===== src/rtl/multdiv_ctrl_if.sv =====
// Request/result bundle between the main control unit and the multiply/divide sequencer.
// MULTDIV_DIVZERO_EXC_EN adds the div_zero result flag.
interface multdiv_ctrl_if;
    logic        start;
    logic        op;
    logic [31:0] A;
    logic [31:0] B;
    logic        busy;
    logic        done;
    logic [31:0] hi;
    logic [31:0] lo;
`ifdef MULTDIV_DIVZERO_EXC_EN
    logic        div_zero;

    modport master (output start, op, A, B, input busy, done, hi, lo, div_zero);
    modport slave  (input start, op, A, B, output busy, done, hi, lo, div_zero);
`else
    modport master (output start, op, A, B, input busy, done, hi, lo);
    modport slave  (input start, op, A, B, output busy, done, hi, lo);
`endif
endinterface


===== src/rtl/multdiv_ctrl.sv =====
// Iterative 32-step signed Booth multiply / restoring divide sequencer driving HI/LO.
// MULTDIV_DIVZERO_EXC_EN: DIV by zero skips iteration and raises div_zero with done.
module multdiv_ctrl (
    input  logic          clock,
    input  logic          reset,
    multdiv_ctrl_if.slave bus
);
    typedef enum logic [1:0] {StIdle, StMult, StDiv, StDone} state_e;

    state_e      state_q, state_d;
    logic [4:0]  cnt_q, cnt_d;
    logic [32:0] m_q, m_d;
    // MULT: {acc[32:0], B, q-1}; DIV: {1'b0, rem[32:0], quo[31:0]}
    logic [65:0] work_q, work_d;
    logic        qneg_q, qneg_d, rneg_q, rneg_d;
    logic        busy_q, busy_d, done_q, done_d;
    logic [31:0] hi_q, hi_d, lo_q, lo_d;
`ifdef MULTDIV_DIVZERO_EXC_EN
    logic        dz_q, dz_d;
`endif

    logic [31:0] mag_a, mag_b;
    logic [32:0] acc_sum, rem_sh, trial;
    logic [31:0] quo_sh, quo_fix, rem_fix;
    logic [65:0] pre_shift, mult_next, div_next;

    always_comb begin
        mag_a = bus.A[31] ? -bus.A : bus.A;
        mag_b = bus.B[31] ? -bus.B : bus.B;

        case (work_q[1:0])
            2'b01:   acc_sum = work_q[65:33] + m_q;
            2'b10:   acc_sum = work_q[65:33] - m_q;
            default: acc_sum = work_q[65:33];
        endcase
        pre_shift = {acc_sum, work_q[32:0]};
        mult_next = {pre_shift[65], pre_shift[65:1]};

        rem_sh = {work_q[63:32], work_q[31]};
        quo_sh = {work_q[30:0], 1'b0};
        trial  = rem_sh - m_q;
        if (trial[32]) begin
            div_next = {1'b0, rem_sh, quo_sh};
        end else begin
            div_next = {1'b0, trial, quo_sh | 32'd1};
        end
        quo_fix = qneg_q ? -div_next[31:0] : div_next[31:0];
        rem_fix = rneg_q ? -div_next[63:32] : div_next[63:32];
    end

    always_comb begin
        state_d = state_q;
        cnt_d   = cnt_q;
        m_d     = m_q;
        work_d  = work_q;
        qneg_d  = qneg_q;
        rneg_d  = rneg_q;
        hi_d    = hi_q;
        lo_d    = lo_q;
`ifdef MULTDIV_DIVZERO_EXC_EN
        dz_d    = dz_q;
`endif
        unique case (state_q)
            StIdle: begin
                if (bus.start) begin
                    cnt_d  = 5'd0;
                    qneg_d = bus.A[31] ^ bus.B[31];
                    rneg_d = bus.A[31];
                    if (bus.op) begin
                        m_d     = {1'b0, mag_b};
                        work_d  = {34'd0, mag_a};
                        state_d = StDiv;
`ifdef MULTDIV_DIVZERO_EXC_EN
                        if (bus.B == 32'd0) begin
                            state_d = StDone;
                            dz_d    = 1'b1;
                        end
`endif
                    end else begin
                        m_d     = {bus.A[31], bus.A};
                        work_d  = {33'd0, bus.B, 1'b0};
                        state_d = StMult;
                    end
                end
            end
            StMult: begin
                work_d = mult_next;
                cnt_d  = cnt_q + 5'd1;
                if (cnt_q == 5'd31) begin
                    hi_d    = mult_next[64:33];
                    lo_d    = mult_next[32:1];
                    state_d = StDone;
                end
            end
            StDiv: begin
                work_d = div_next;
                cnt_d  = cnt_q + 5'd1;
                if (cnt_q == 5'd31) begin
                    hi_d    = rem_fix;
                    lo_d    = quo_fix;
                    state_d = StDone;
                end
            end
            StDone: begin
                state_d = StIdle;
`ifdef MULTDIV_DIVZERO_EXC_EN
                dz_d    = 1'b0;
`endif
            end
            default: state_d = StIdle;
        endcase

        // Status outputs are registered copies of the next state.
        busy_d = (state_d == StMult) || (state_d == StDiv);
        done_d = (state_d == StDone);
    end

    always_ff @(posedge clock or posedge reset) begin
        if (reset) begin
            state_q <= StIdle;
            cnt_q   <= 5'd0;
            m_q     <= 33'd0;
            work_q  <= 66'd0;
            qneg_q  <= 1'b0;
            rneg_q  <= 1'b0;
            busy_q  <= 1'b0;
            done_q  <= 1'b0;
            hi_q    <= 32'd0;
            lo_q    <= 32'd0;
`ifdef MULTDIV_DIVZERO_EXC_EN
            dz_q    <= 1'b0;
`endif
        end else begin
            state_q <= state_d;
            cnt_q   <= cnt_d;
            m_q     <= m_d;
            work_q  <= work_d;
            qneg_q  <= qneg_d;
            rneg_q  <= rneg_d;
            busy_q  <= busy_d;
            done_q  <= done_d;
            hi_q    <= hi_d;
            lo_q    <= lo_d;
`ifdef MULTDIV_DIVZERO_EXC_EN
            dz_q    <= dz_d;
`endif
        end
    end

    assign bus.busy = busy_q;
    assign bus.done = done_q;
    assign bus.hi   = hi_q;
    assign bus.lo   = lo_q;
`ifdef MULTDIV_DIVZERO_EXC_EN
    assign bus.div_zero = dz_q;
`endif
endmodule

===== src/flat_wrapper.sv =====
// flat-port wrapper written by rule: the top's interface ports become plain ports
module multdiv_ctrl_flat 
  (clock, reset, bus_start, bus_op, bus_A, bus_B, bus_busy, bus_done, bus_hi, bus_lo);
  multdiv_ctrl_if bus_i ();
  input  logic clock;
  input  logic reset;
  input wire logic [$bits(bus_i.start)-1:0] bus_start;
  input wire logic [$bits(bus_i.op)-1:0] bus_op;
  input wire logic [$bits(bus_i.A)-1:0] bus_A;
  input wire logic [$bits(bus_i.B)-1:0] bus_B;
  output wire logic [$bits(bus_i.busy)-1:0] bus_busy;
  output wire logic [$bits(bus_i.done)-1:0] bus_done;
  output wire logic [$bits(bus_i.hi)-1:0] bus_hi;
  output wire logic [$bits(bus_i.lo)-1:0] bus_lo;
  assign bus_i.start = bus_start;
  assign bus_i.op = bus_op;
  assign bus_i.A = bus_A;
  assign bus_i.B = bus_B;
  assign bus_busy = bus_i.busy;
  assign bus_done = bus_i.done;
  assign bus_hi = bus_i.hi;
  assign bus_lo = bus_i.lo;
  multdiv_ctrl u_core (.clock(clock), .reset(reset), .bus(bus_i));
endmodule

===== config.mk =====
export PLATFORM = asap7
export DESIGN_NAME = multdiv_ctrl_flat
export DESIGN_NICKNAME = d
export VERILOG_FILES = /design/src/rtl/multdiv_ctrl_if.sv /design/src/rtl/multdiv_ctrl.sv /design/src/flat_wrapper.sv
export SDC_FILE = /design/constraint.sdc
export NUM_CORES = 1
export LEC_CHECK = 0
export ABC_CLOCK_PERIOD_IN_PS = 530
export BUFFER_PORTS_ARGS = -buffer_cell BUFx2_ASAP7_75t_R
export CORE_ASPECT_RATIO = 0.7
export CORE_MARGIN = 1
export CORE_UTILIZATION = 40
export CORNER = BC
export DETAILED_ROUTE_END_ITERATION = 7
export HOLD_SLACK_MARGIN = 3.0
export PLACE_DENSITY = 0.58
export SYNTH_ARGS = -nofsm -noshare
export SYNTH_HDL_FRONTEND = slang
export SYNTH_SLANG_ARGS = --single-unit
export TNS_END_PERCENT = 20

===== constraint.sdc =====
# times in ps, capacitances in fF
create_clock -name clock -period 530 [get_ports clock]
set_clock_uncertainty 5 [all_clocks]
set_input_delay 0 -clock clock [delete_from_list [all_inputs] [get_ports clock]]
set_output_delay 0 -clock clock [all_outputs]
set_load 10 [all_outputs]

==> summary.md, run 1 <==
| Metric | Value |
|---|---|
| Crit-path cells | XNOR2x2, AND4x1, AND2x2, AND3x1, NOR3x1, OA211x2, XNOR2x2, BUFx6f, NAND2x1, AND5x1, AND5x1, OR2x2, XOR2x2, AO32x1, AO21x1 |
| DR WL M4 | 1850 µm |
| Total Power | between 0.008 and 0.009 W |
| Initial core utilization | around 40% |
| Wirelength, routed | around 10000 µm |
| CP Data Required Time | between 500 and 600 ps |
| Buf/Inv on CP | 1 |
| RSZ-0062 raised after global routing | no |
| Yosys reg bits | approximately 170 |
| N_diodes | 0 |
| Dpl cell area | between 300 and 400 µm² |
| Final antenna-violating net count | 0 |
| Multi-input gate area | between 200 and 250 µm² |
| Max Fanout on Critical Path | 18 |
| Worst skew pair latency | slightly below 80 ps |
| Core area | about 740 µm² |
| Critical path arrival | roughly 570 ps |
| Wire length on M2 | between 4000 and 5000 µm |
| Outcome | finished, final reports clean |
| Fin area | roughly 340 µm² |
| Mean Syn Cell Area | 0.124 µm² |
| Register-to-Register Path Depth | 15 |
| Syn Inst Count | 2419 |
| Setup Buffers After CTS | 0 |
| Row count | 84 |
| Area growth from synthesis to layout | 14.7% |
| Top FF cell, synth | DFFASRHQNx1 |
| Initial DRT Pass Iterations | 4 |
| Int Pwr | about 0.0046 W |
| Syn Std Cell Area | around 300 µm² |
| Fmax | 1940 MHz |
| First-pass GRT wire length | between 10000 and 15000 µm |
| Residual DRC count | 0 |
| CP peak stage delay | roughly 54 ps |
| GRT overflow | 0 |
| Slowest-stage cell, CP | DFFASRHQNx1 |
| Share of cells above drive strength 1 | approximately 46% |
| Clock H-tree levels | 4 |
| Hold Path Cell Cnt | 7 |
| Post-route setup TNS | 0 ps |
| Hold Crit Class | input port to flip-flop |
| Reg area | about 66 µm² |
| WS Path Type | flip-flop to flip-flop |
| Fillers | 3908 |
| Synth Warn # | 1 |
| Min Clock Period, post-route | a little over 500 ps |
| Most frequent cells in the layout | 379 x BUFx2, 234 x AO21x1, 208 x XNOR2x2 |
| R2R Path End | u_core.bus.hi[15] |
| Dpl cells | between 2000 and 3000 |
| CTS tree | built |
| Slew Viols, Final | 0 |
| M3 wire len | roughly 4000 µm |
| Worst r2r src | u_core.work_q[57] |
| P per Cell Area | about 26000 nW/µm² |
| CTS sink count | approximately 170 |
| P_sw | 0.00438 W |
| GP Congestion | 0.659 |
| Total vias in the final route | between 20000 and 30000 |
| Tcrit/Tclk final | around 97% |
| Net Sw Frac | 48.7% |
| Gate power share | between 80% and 90% |
| Final nets | roughly 3000 |
| Fin cells | around 3100 |
| Hold wc startpoint | bus_B[15] |
| Avg WL per Cell | about 3.2 µm |
| Total CTS buffers | 17 |
| Family with the most delay on the worst path | simple AND/OR/NAND/NOR gates |
| Post-DP HPWL | roughly 8000 µm |
| Iter 0 DRT Violations | between 600 and 700 |
| Die Area | 865 µm² |
| Gr usage total | a little over an eighth |
| Number of global-route vias before repair | roughly 23000 |
| Worst-path clk slew | 14 ps |
| Final Hold Fails | 0 |
| Sequential area share after synthesis | 22.0% |
| IO Pins | 134 |
| Max VDD drop | between 0.008 and 0.009 V |
| Port-buffer cells | around 130 |
| Yosys cell types | 43 |
| Clock power frac | ~6.7% |
| CP Launch Type | flip-flop |
| Die Span X | ~35 µm |
| Critical path origin | u_core.work_q[57] |
| Slew @ Worst Pin | about 230 ps |
| Root Buffer | BUFx8 |
| R2r setup slk | about 15 ps |
| CTS Buffer Depth | 2 |
| Max cap viols | 0 |
| Vias per cell | 8.79 |
| Worst Hold End | u_core.work_q[16] |
| Crit. End Element | flip-flop |
| Commonest non-fill, non-tap cell in the layout | BUFx2 |
| LEAKAGE | 213 nW |
| Top Metal Used | M6 |
| Post-synth ARST share | 100% |
| Die Height | approximately 25 µm |
| Largest net degree at the start of global routing | between 90 and 100 |
| Slew headroom | roughly 28% |
| Final setup vio count | 0 |
| Flop pwr share | 10.6% |
power by group through the flow:
stage                     Combinational, W  Clock, W  Sequential (W)
final                              0.00743  0.000606        0.000956
after floorplan                    0.00631         0        0.000764
after global placement             0.00713         0        0.000951
after CTS                          0.00729  0.000603        0.000945
after detailed placement           0.00716         0        0.000953
after global routing               0.00761  0.000626        0.000965
kinds of logic after synthesis:
kind of cell / synth area share (%)
buf+inv: 7.21
other cells: 0.0146
compound gates: 31.0
simple gates: 24.6
fa+ha+maj: 1.25
xor+xnor: 14.0
flops: 22.0
metal layers:
metal	vias up	track usage, %
M2	15200	36.5
M6	0	0
M4	175	7.47
M1	9449	-
M5	4	1.96
M3	2575	22.2
M7	-	0
tightest hold or removal path: cells and delay by family:
kind,cells,cell delay (ps)
AOI/OAI and AO/OA,3,41
buffers and inverters,3,40
and+or+nand+nor,1,6
what timing repair did:
| item | in CTS | in global routing |
|---|---|---|
| hold buffers | 235 | 11 |
| resized for setup | 0 | 0 |
| endpoints found under the hold margin | 114 | 9 |
state kept, by name, summed over array words and instances, names as in the netlist:
register / flops
u_core.cnt_q: 5
u_core.qneg_q: 1
u_core.work_q: 66
u_core.bus.hi: 32
u_core.state_q: 2
u_core.bus.done: 1
u_core.m_q: 33
u_core.bus.lo: 32
u_core.rneg_q: 1
u_core.bus.busy: 1
layout make-up:
type / instances / share of cell area [%]
clock buffer: 20 / 1.73
timing repair buffer: 474 / 10.5
multi-input combinational: 1879 / 61.7
tap: 211 / 1.79
clock inverter: 12 / 0.631
tie: 174 / 2.21
sequential: 174 / 19.2
inverter: 172 / 2.20
metrics by stage:
stage / setup slack (ps) / utilization, % / hold slack [ps]
finish: 14.7 / 46.4 / 0.0787
global route: 11.7 / 46.4 / 3.27
CTS: 25.0 / 46.3 / 3.04
detailed placement: 29.0 / 42.9 / 18.7
global placement: 31.5 / 42.9 / 18.8
floorplan: 31.7 / - / 2.06
worst max-delay path by stage:
stage,end,cells past startpoint
after floorplan,u_core.bus.hi[22],19
after global placement,u_core.bus.hi[31],15
after detailed placement,u_core.bus.hi[27],16
after CTS,u_core.bus.hi[15],16
after global routing,u_core.bus.hi[15],15
final,u_core.bus.hi[15],15
synthesized netlist by cell type (20+ instances only):
cell | n | share of area [%]
XOR2x2 | 51 | 2.7
OA211x2 | 117 | 4.5
AO32x1 | 32 | 1.2
AND2x2 | 171 | 5.0
OR3x1 | 98 | 2.9
MAJx2 | 24 | 1.0
NOR2x1 | 77 | 2.2
DFFASRHQNx1 | 174 | 22
AND3x1 | 114 | 3.3
AO21x1 | 234 | 6.8
OA21x2 | 117 | 4.0
OA22x2 | 25 | 1.2
AO22x1 | 21 | 0.92
AO221x1 | 35 | 1.7
BUFx2 | 190 | 4.6
INVx1 | 172 | 2.5
NAND2x1 | 127 | 3.7
OR2x2 | 63 | 1.8
XNOR2x2 | 208 | 11
AND4x1 | 54 | 1.8
OR4x1 | 34 | 1.2
AOI21x1 | 69 | 2.7
AND5x1 | 20 | 0.78
OAI21x1 | 42 | 1.6
(Power assumes the default switching activity.)
==> run 2: changes to the inputs <==
- REMOVE_ABC_BUFFERS: unset -> 1
==> run 2 against run 1 <==
Compared with the run above: critical path type unchanged; flip-flop and latch count unchanged; clock-buffer cell count down 2; cell area up 0.36%; global-route usage down 0.25 points; highest routed layer unchanged; largest power group unchanged; critical path depth up 1; utilization up 0.17 points; worst setup slack worse by 4.2 ps; combinational power down 0.8%; register-to-register slack worse by 4 ps; sequential power down 2%; non-clock buffer count up 10.
==> summary.md, run 2 (synthesized netlist as in run 1, its figures left out) <==
| Metric | Value |
|---|---|
| CTS Buffer Depth | 2 |
| GP Congestion | ~0.64 |
| Residual DRC count | 0 |
| Crit. End Element | flip-flop |
| Most frequent cells in the layout | 387 x BUFx2, 234 x AO21x1, 208 x XNOR2x2 |
| WS Path Type | flip-flop to flip-flop |
| CTS tree | built |
| Initial core utilization | 40.5% |
| Worst r2r src | u_core.work_q[1] |
| CP Data Required Time | about 570 ps |
| Slew @ Worst Pin | between 200 and 250 ps |
| LEAKAGE | 214 nW |
| Vias per cell | between 8 and 9 |
| First-pass GRT wire length | 14300 µm |
| Max cap viols | 0 |
| Wirelength, routed | 9930 µm |
| Slew headroom | a little under a quarter |
| Number of global-route vias before repair | 23400 |
| Critical path arrival | between 500 and 600 ps |
| Worst-path clk slew | 12 ps |
| Row count | 84 |
| Fin cells | between 3000 and 4000 |
| Area growth from synthesis to layout | 15.1% |
| Min Clock Period, post-route | about 520 ps |
| Post-CTS Hold Buffers | roughly 250 |
| CTS sink count | about 170 |
| Initial DRT Pass Iterations | 5 |
| CP Launch Type | flip-flop |
| Die Span X | around 35 µm |
| Core area | ~740 µm² |
| Hold wc startpoint | bus_A[15] |
| Share of cells above drive strength 1 | roughly 46% |
| Critical path origin | u_core.work_q[1] |
| Iter 0 DRT Violations | about 650 |
| Total vias in the final route | ~27000 |
| Commonest non-fill, non-tap cell in the layout | BUFx2 |
| Root Buffer | BUFx8 |
| GRT overflow | 0 |
| Post-route setup TNS | 0 ps |
| Final Hold Fails | 0 |
| IO Pins | 134 |
| Setup Buffers After CTS | 0 |
| Pre-CTS WS | roughly 31 ps |
| RSZ-0062 raised after global routing | no |
| Hold Crit Class | input port to flip-flop |
| Avg WL per Cell | between 3 and 4 µm |
| Max VDD drop | 0.00939 V |
| Fin worst setup slack | ~11 ps |
| Worst skew pair latency | between 60 and 70 ps |
| Max reg flops | between 60 and 70 |
| Largest net degree at the start of global routing | 78 |
| Clock H-tree levels | 4 |
| Fmax | 1920 MHz |
| Final antenna-violating net count | 0 |
| Tcrit/Tclk final | 98.0% |
| P per Cell Area | 25800 nW/µm² |
| Max Fanout on Critical Path | 24 |
| Total CTS buffers | 17 |
| Port-buffer cells | 133 |
| Dpl cells | approximately 2800 |
| Die Height | roughly 25 µm |
| Hold slack | about 5.4 ps |
| Top reg by flops | u_core.work_q |
| Post-DP HPWL | about 7500 µm |
| Slew Viols, Final | 0 |
| Biggest regs | u_core.work_q (66), u_core.m_q (33) |
| Outcome | finished, final reports clean |
| Gr usage total | 13.5% |
| N_diodes | 0 |
| Final setup vio count | 0 |
| Die Area | slightly below 900 µm² |
| CTS resizes | 0 |
| Final nets | ~3000 |
==> run 2: changes by cell type in the layout (fill, tap and decap cells not counted), sizes merged <==
cell,delta
BUF,+8
CKINVDC,+3
INV,-1
==> run 2: final timing paths <==
path                                endpoint  slack (ps)  depth (start not counted)
max in group asynchronous  u_core.work_q[38]         427                          8
min in group asynchronous  u_core.work_q[22]           7                          8
setup reg to reg           u_core.bus.hi[31]          11                         16
setup / recovery           u_core.bus.hi[31]          11                         16
hold reg to reg             u_core.bus.hi[9]          35                          1
hold / removal             u_core.work_q[15]           5                          7
==> run 2: worst max-delay path, cell delays in order, from the launching register on <==
cell and delay (ps):
DFFASRHQNx1 43, INVx1 15, BUFx3 26, AND2x2 45, BUFx3 32, AO31x2 30
XOR2x2 35, XNOR2x2 30, OR4x1 35, OR2x2 25, OR4x1 32, AO32x1 28
XNOR2x2 22, AND2x2 15, XNOR2x2 22, AO21x1 15, OA22x2 16
==> run 2: per-stage QoR <==
step	total power [W]	area [µm²]	util (%)
2_1_floorplan	0.00688	293	-
3_3_place_gp	0.00799	318	43.0
3_5_place_dp	0.00802	318	43.0
4_1_cts	0.00877	345	46.6
5_1_grt	0.00910	345	46.6
6_report	0.00890	345	46.6
==> run 2: cell type report <==
cell class	instances	area [µm²]
timing repair buffer	484	37.0
clock inverter	14	2.93
tap	211	6.15
sequential	174	66.0
tie	174	7.61
multi-input combinational	1879	212
clock buffer	18	5.54
fill	3833	396
inverter	172	7.55
==> run 2: metal layers <==
layer	routed length, µm	share of wire (%)	global-route usage, %
M2	3860	39	34.9
M7	0	0	0
M3	4240	43	23.8
M6	37	0.37	0.319
M4	1620	16	5.76
M5	165	1.7	1.67
==> run 2: report_power, final <==
| group | switching, W | internal, W |
|---|---|---|
| Sequential | 0.000299 | 0.000641 |
| Clock | 0.000259 | 0.000324 |
| Combinational | 0.00373 | 0.00364 |
==> run 3: changes to the inputs <==
- CORE_MARGIN: 1 -> 1.2
==> run 3 against run 2 <==
Compared with the run above: sequential power fell by 2%; critical path type unchanged; largest cell class unchanged; largest power group unchanged; final cell count rose by 1.0%; register-to-register slack improved by 3 ps; critical path depth did not move; cell area rose by 0.84%; non-clock buffer count rose by 32; first-iteration DRC count rose by 7.2%; power rose by 0.21%; worst hold slack improved by 0.49 ps.
==> summary.md, run 3 (synthesized netlist as in run 1, its figures left out) <==
| Metric | Value |
|---|---|
| Outcome | finished, final reports clean |
| Critical path origin | u_core.work_q[1] |
| RSZ-0062 raised after global routing | no |
| IO Pins | 134 |
| GRT overflow | 0 |
| LEAKAGE | between 200 and 250 nW |
| Row count | between 80 and 90 |
| Number of global-route vias before repair | between 20000 and 25000 |
| Share of cells above drive strength 1 | a little under half |
| Worst skew pair latency | between 60 and 70 ps |
| DR WL M4 | around 1600 µm |
| M3 wire len | 4310 µm |
| Largest net degree at the start of global routing | 75 |
| Fmax | between 1500 and 2000 MHz |
| Buf/Inv on CP | 3 |
| Final antenna-violating net count | 0 |
| Total vias in the final route | 27600 |
| Slew headroom | between 10 and 15% |
| R2R Path End | u_core.bus.hi[31] |
| Fin area | approximately 350 µm² |
| Max cap viols | 0 |
| Register-to-Register Path Depth | 16 |
| R2r setup slk | approximately 14 ps |
| Port-buffer cells | roughly 130 |
| Total Power | approximately 0.009 W |
| Int Pwr | 0.00462 W |
| Slowest-stage cell, CP | AND2x2 |
| CTS tree | built |
| Root Buffer | BUFx8 |
| Hold Path Cell Cnt | 7 |
| P_sw | ~0.0043 W |
| CP Launch Type | flip-flop |
| Max VDD drop | approximately 0.012 V |
| Final setup vio count | 0 |
| Slew Viols, Final | 0 |
| P per Cell Area | about 26000 nW/µm² |
| Wirelength, routed | 10000 µm |
| Post-DP HPWL | between 7000 and 8000 µm |
| Hold Crit Class | input port to flip-flop |
| Total CTS buffers | 17 |
| WS Path Type | flip-flop to flip-flop |
| CTS Buffer Depth | 2 |
| Final Hold Fails | 0 |
| Clock power frac | 6.5% |
| Vias per cell | 8.75 |
| Clock H-tree levels | 4 |
| Gate power share | just over 80% |
| Core area | 741 µm² |
| CP Data Required Time | about 570 ps |
| CP peak stage delay | around 44 ps |
| Avg WL per Cell | 3.17 µm |
| Post-CTS Hold Buffers | 277 |
| Critical path arrival | between 500 and 600 ps |
| Crit. End Element | flip-flop |
| Worst-path clk slew | roughly 18 ps |
| Initial DRT Pass Iterations | 4 |
| Die Height | 25.3 µm |
| Flop pwr share | between 10 and 15% |
| Net Sw Frac | around half |
| Initial core utilization | between 40% and 50% |
| Top reg by flops | u_core.work_q |
| Die Span X | ~35 µm |
| Commonest non-fill, non-tap cell in the layout | BUFx2 |
| Setup Buffers After CTS | 0 |
| Wire length on M2 | 3980 µm |
| Top cell by count, worst path | XNOR2x2 |
| Dpl cell area | approximately 320 µm² |
| GP Congestion | 0.646 |
| Hold wc startpoint | bus_A[21] |
| Final nets | around 3000 |
| Iter 0 DRT Violations | 699 |
| Die Area | slightly below 900 µm² |
| Max Fanout on Critical Path | 24 |
| Max reg flops | 66 |
| Hold slack | 5.88 ps |
| Family with the most delay on the worst path | simple AND/OR/NAND/NOR gates |
| Pre-CTS WS | 26.8 ps |
| Slew @ Worst Pin | 279 ps |
| Crit-path cells | INVx1, BUFx3, AND2x2, BUFx3, AO31x2, XOR2x2, XNOR2x2, OR4x1, OR2x2, OR4x1, AO32x1, XNOR2x2, AND2x2, XNOR2x2, AO21x1, OA22x2 |
| Worst Hold End | u_core.work_q[21] |
| Min Clock Period, post-route | 516 ps |
| N_diodes | 0 |
| CTS resizes | 0 |
| Residual DRC count | 0 |
| Gr usage total | a little over an eighth |
| Fin worst setup slack | approximately 14 ps |
| Most frequent cells in the layout | 413 x BUFx2, 234 x AO21x1, 208 x XNOR2x2 |
| Area growth from synthesis to layout | 16.1% |
| Tcrit/Tclk final | 97.4% |
| Biggest regs | u_core.work_q (66), u_core.m_q (33) |
| Worst r2r src | u_core.work_q[1] |
| CTS sink count | approximately 170 |
| First-pass GRT wire length | 14300 µm |
-- run 3: cell types whose count changed in the layout (fill, tap and decap cells not counted) --
cell,previous run,this run
BUFx2,387,413
BUFx3,91,95
BUFx6f,6,8
BUFx12,1,0
CKINVDCx6p67,3,4
CKINVDCx8,0,1
INVx3,4,3
-- run 3: stage by stage --
| step | TNS (ps) | cells | utilization (%) |
|---|---|---|---|
| finish | 0 | 3158 | 47.0 |
| CTS | 0 | 3155 | 47.0 |
| detailed placement | 0 | 2846 | 43.0 |
| global route | 0 | 3158 | 47.0 |
| floorplan | -15998 | 2399 | - |
| global placement | 0 | 2846 | 43.0 |
-- run 3: how the worst max path moves through the flow --
stage,end,slack (ps),cells after the start
3_5_place_dp,u_core.bus.hi[31],27,16
2_1_floorplan,u_core.bus.hi[12],-299,7
4_1_cts,u_core.bus.lo[27],20,14
3_3_place_gp,u_core.bus.hi[31],29,16
6_report,u_core.bus.hi[31],14,16
5_1_grt,u_core.bus.lo[27],2,15
-- run 3: power by group through the flow --
stage | Clock [W] | Sequential [W] | Combinational, W
finish | 0.000584 | 0.000921 | 0.00741
CTS | 0.000587 | 0.000913 | 0.00728
floorplan | 0 | 0.00105 | 0.00583
global route | 0.000602 | 0.000929 | 0.00759
detailed placement | 0 | 0.000921 | 0.00709
global placement | 0 | 0.000920 | 0.00706
-- run 3: area by class of cell --
type	instances	area, µm²
repair buffers	516	39.6
clock buffers	17	5.31
tie cells	174	7.61
multi-input cells	1879	212
well taps	211	6.15
inverters	172	7.55
flip-flops and latches	174	66.0
fillers	3796	393
clock inverters	15	3.53
-- run 3: tightest hold or removal path: stages --
cell and delay, ps:
BUFx2 14, XNOR2x2 16, AO21x1 12, BUFx2 11
OA211x2 17, BUFx2 12, AOI21x1 5
-- run 3: metal layers --
| layer | share of wire (%) | global-route usage, % |
|---|---|---|
| M5 | 1.4 | 1.49 |
| M2 | 40 | 33.8 |
| M4 | 16 | 5.58 |
| M6 | 0.020 | 0 |
| M3 | 43 | 23.2 |
| M7 | 0 | 0 |
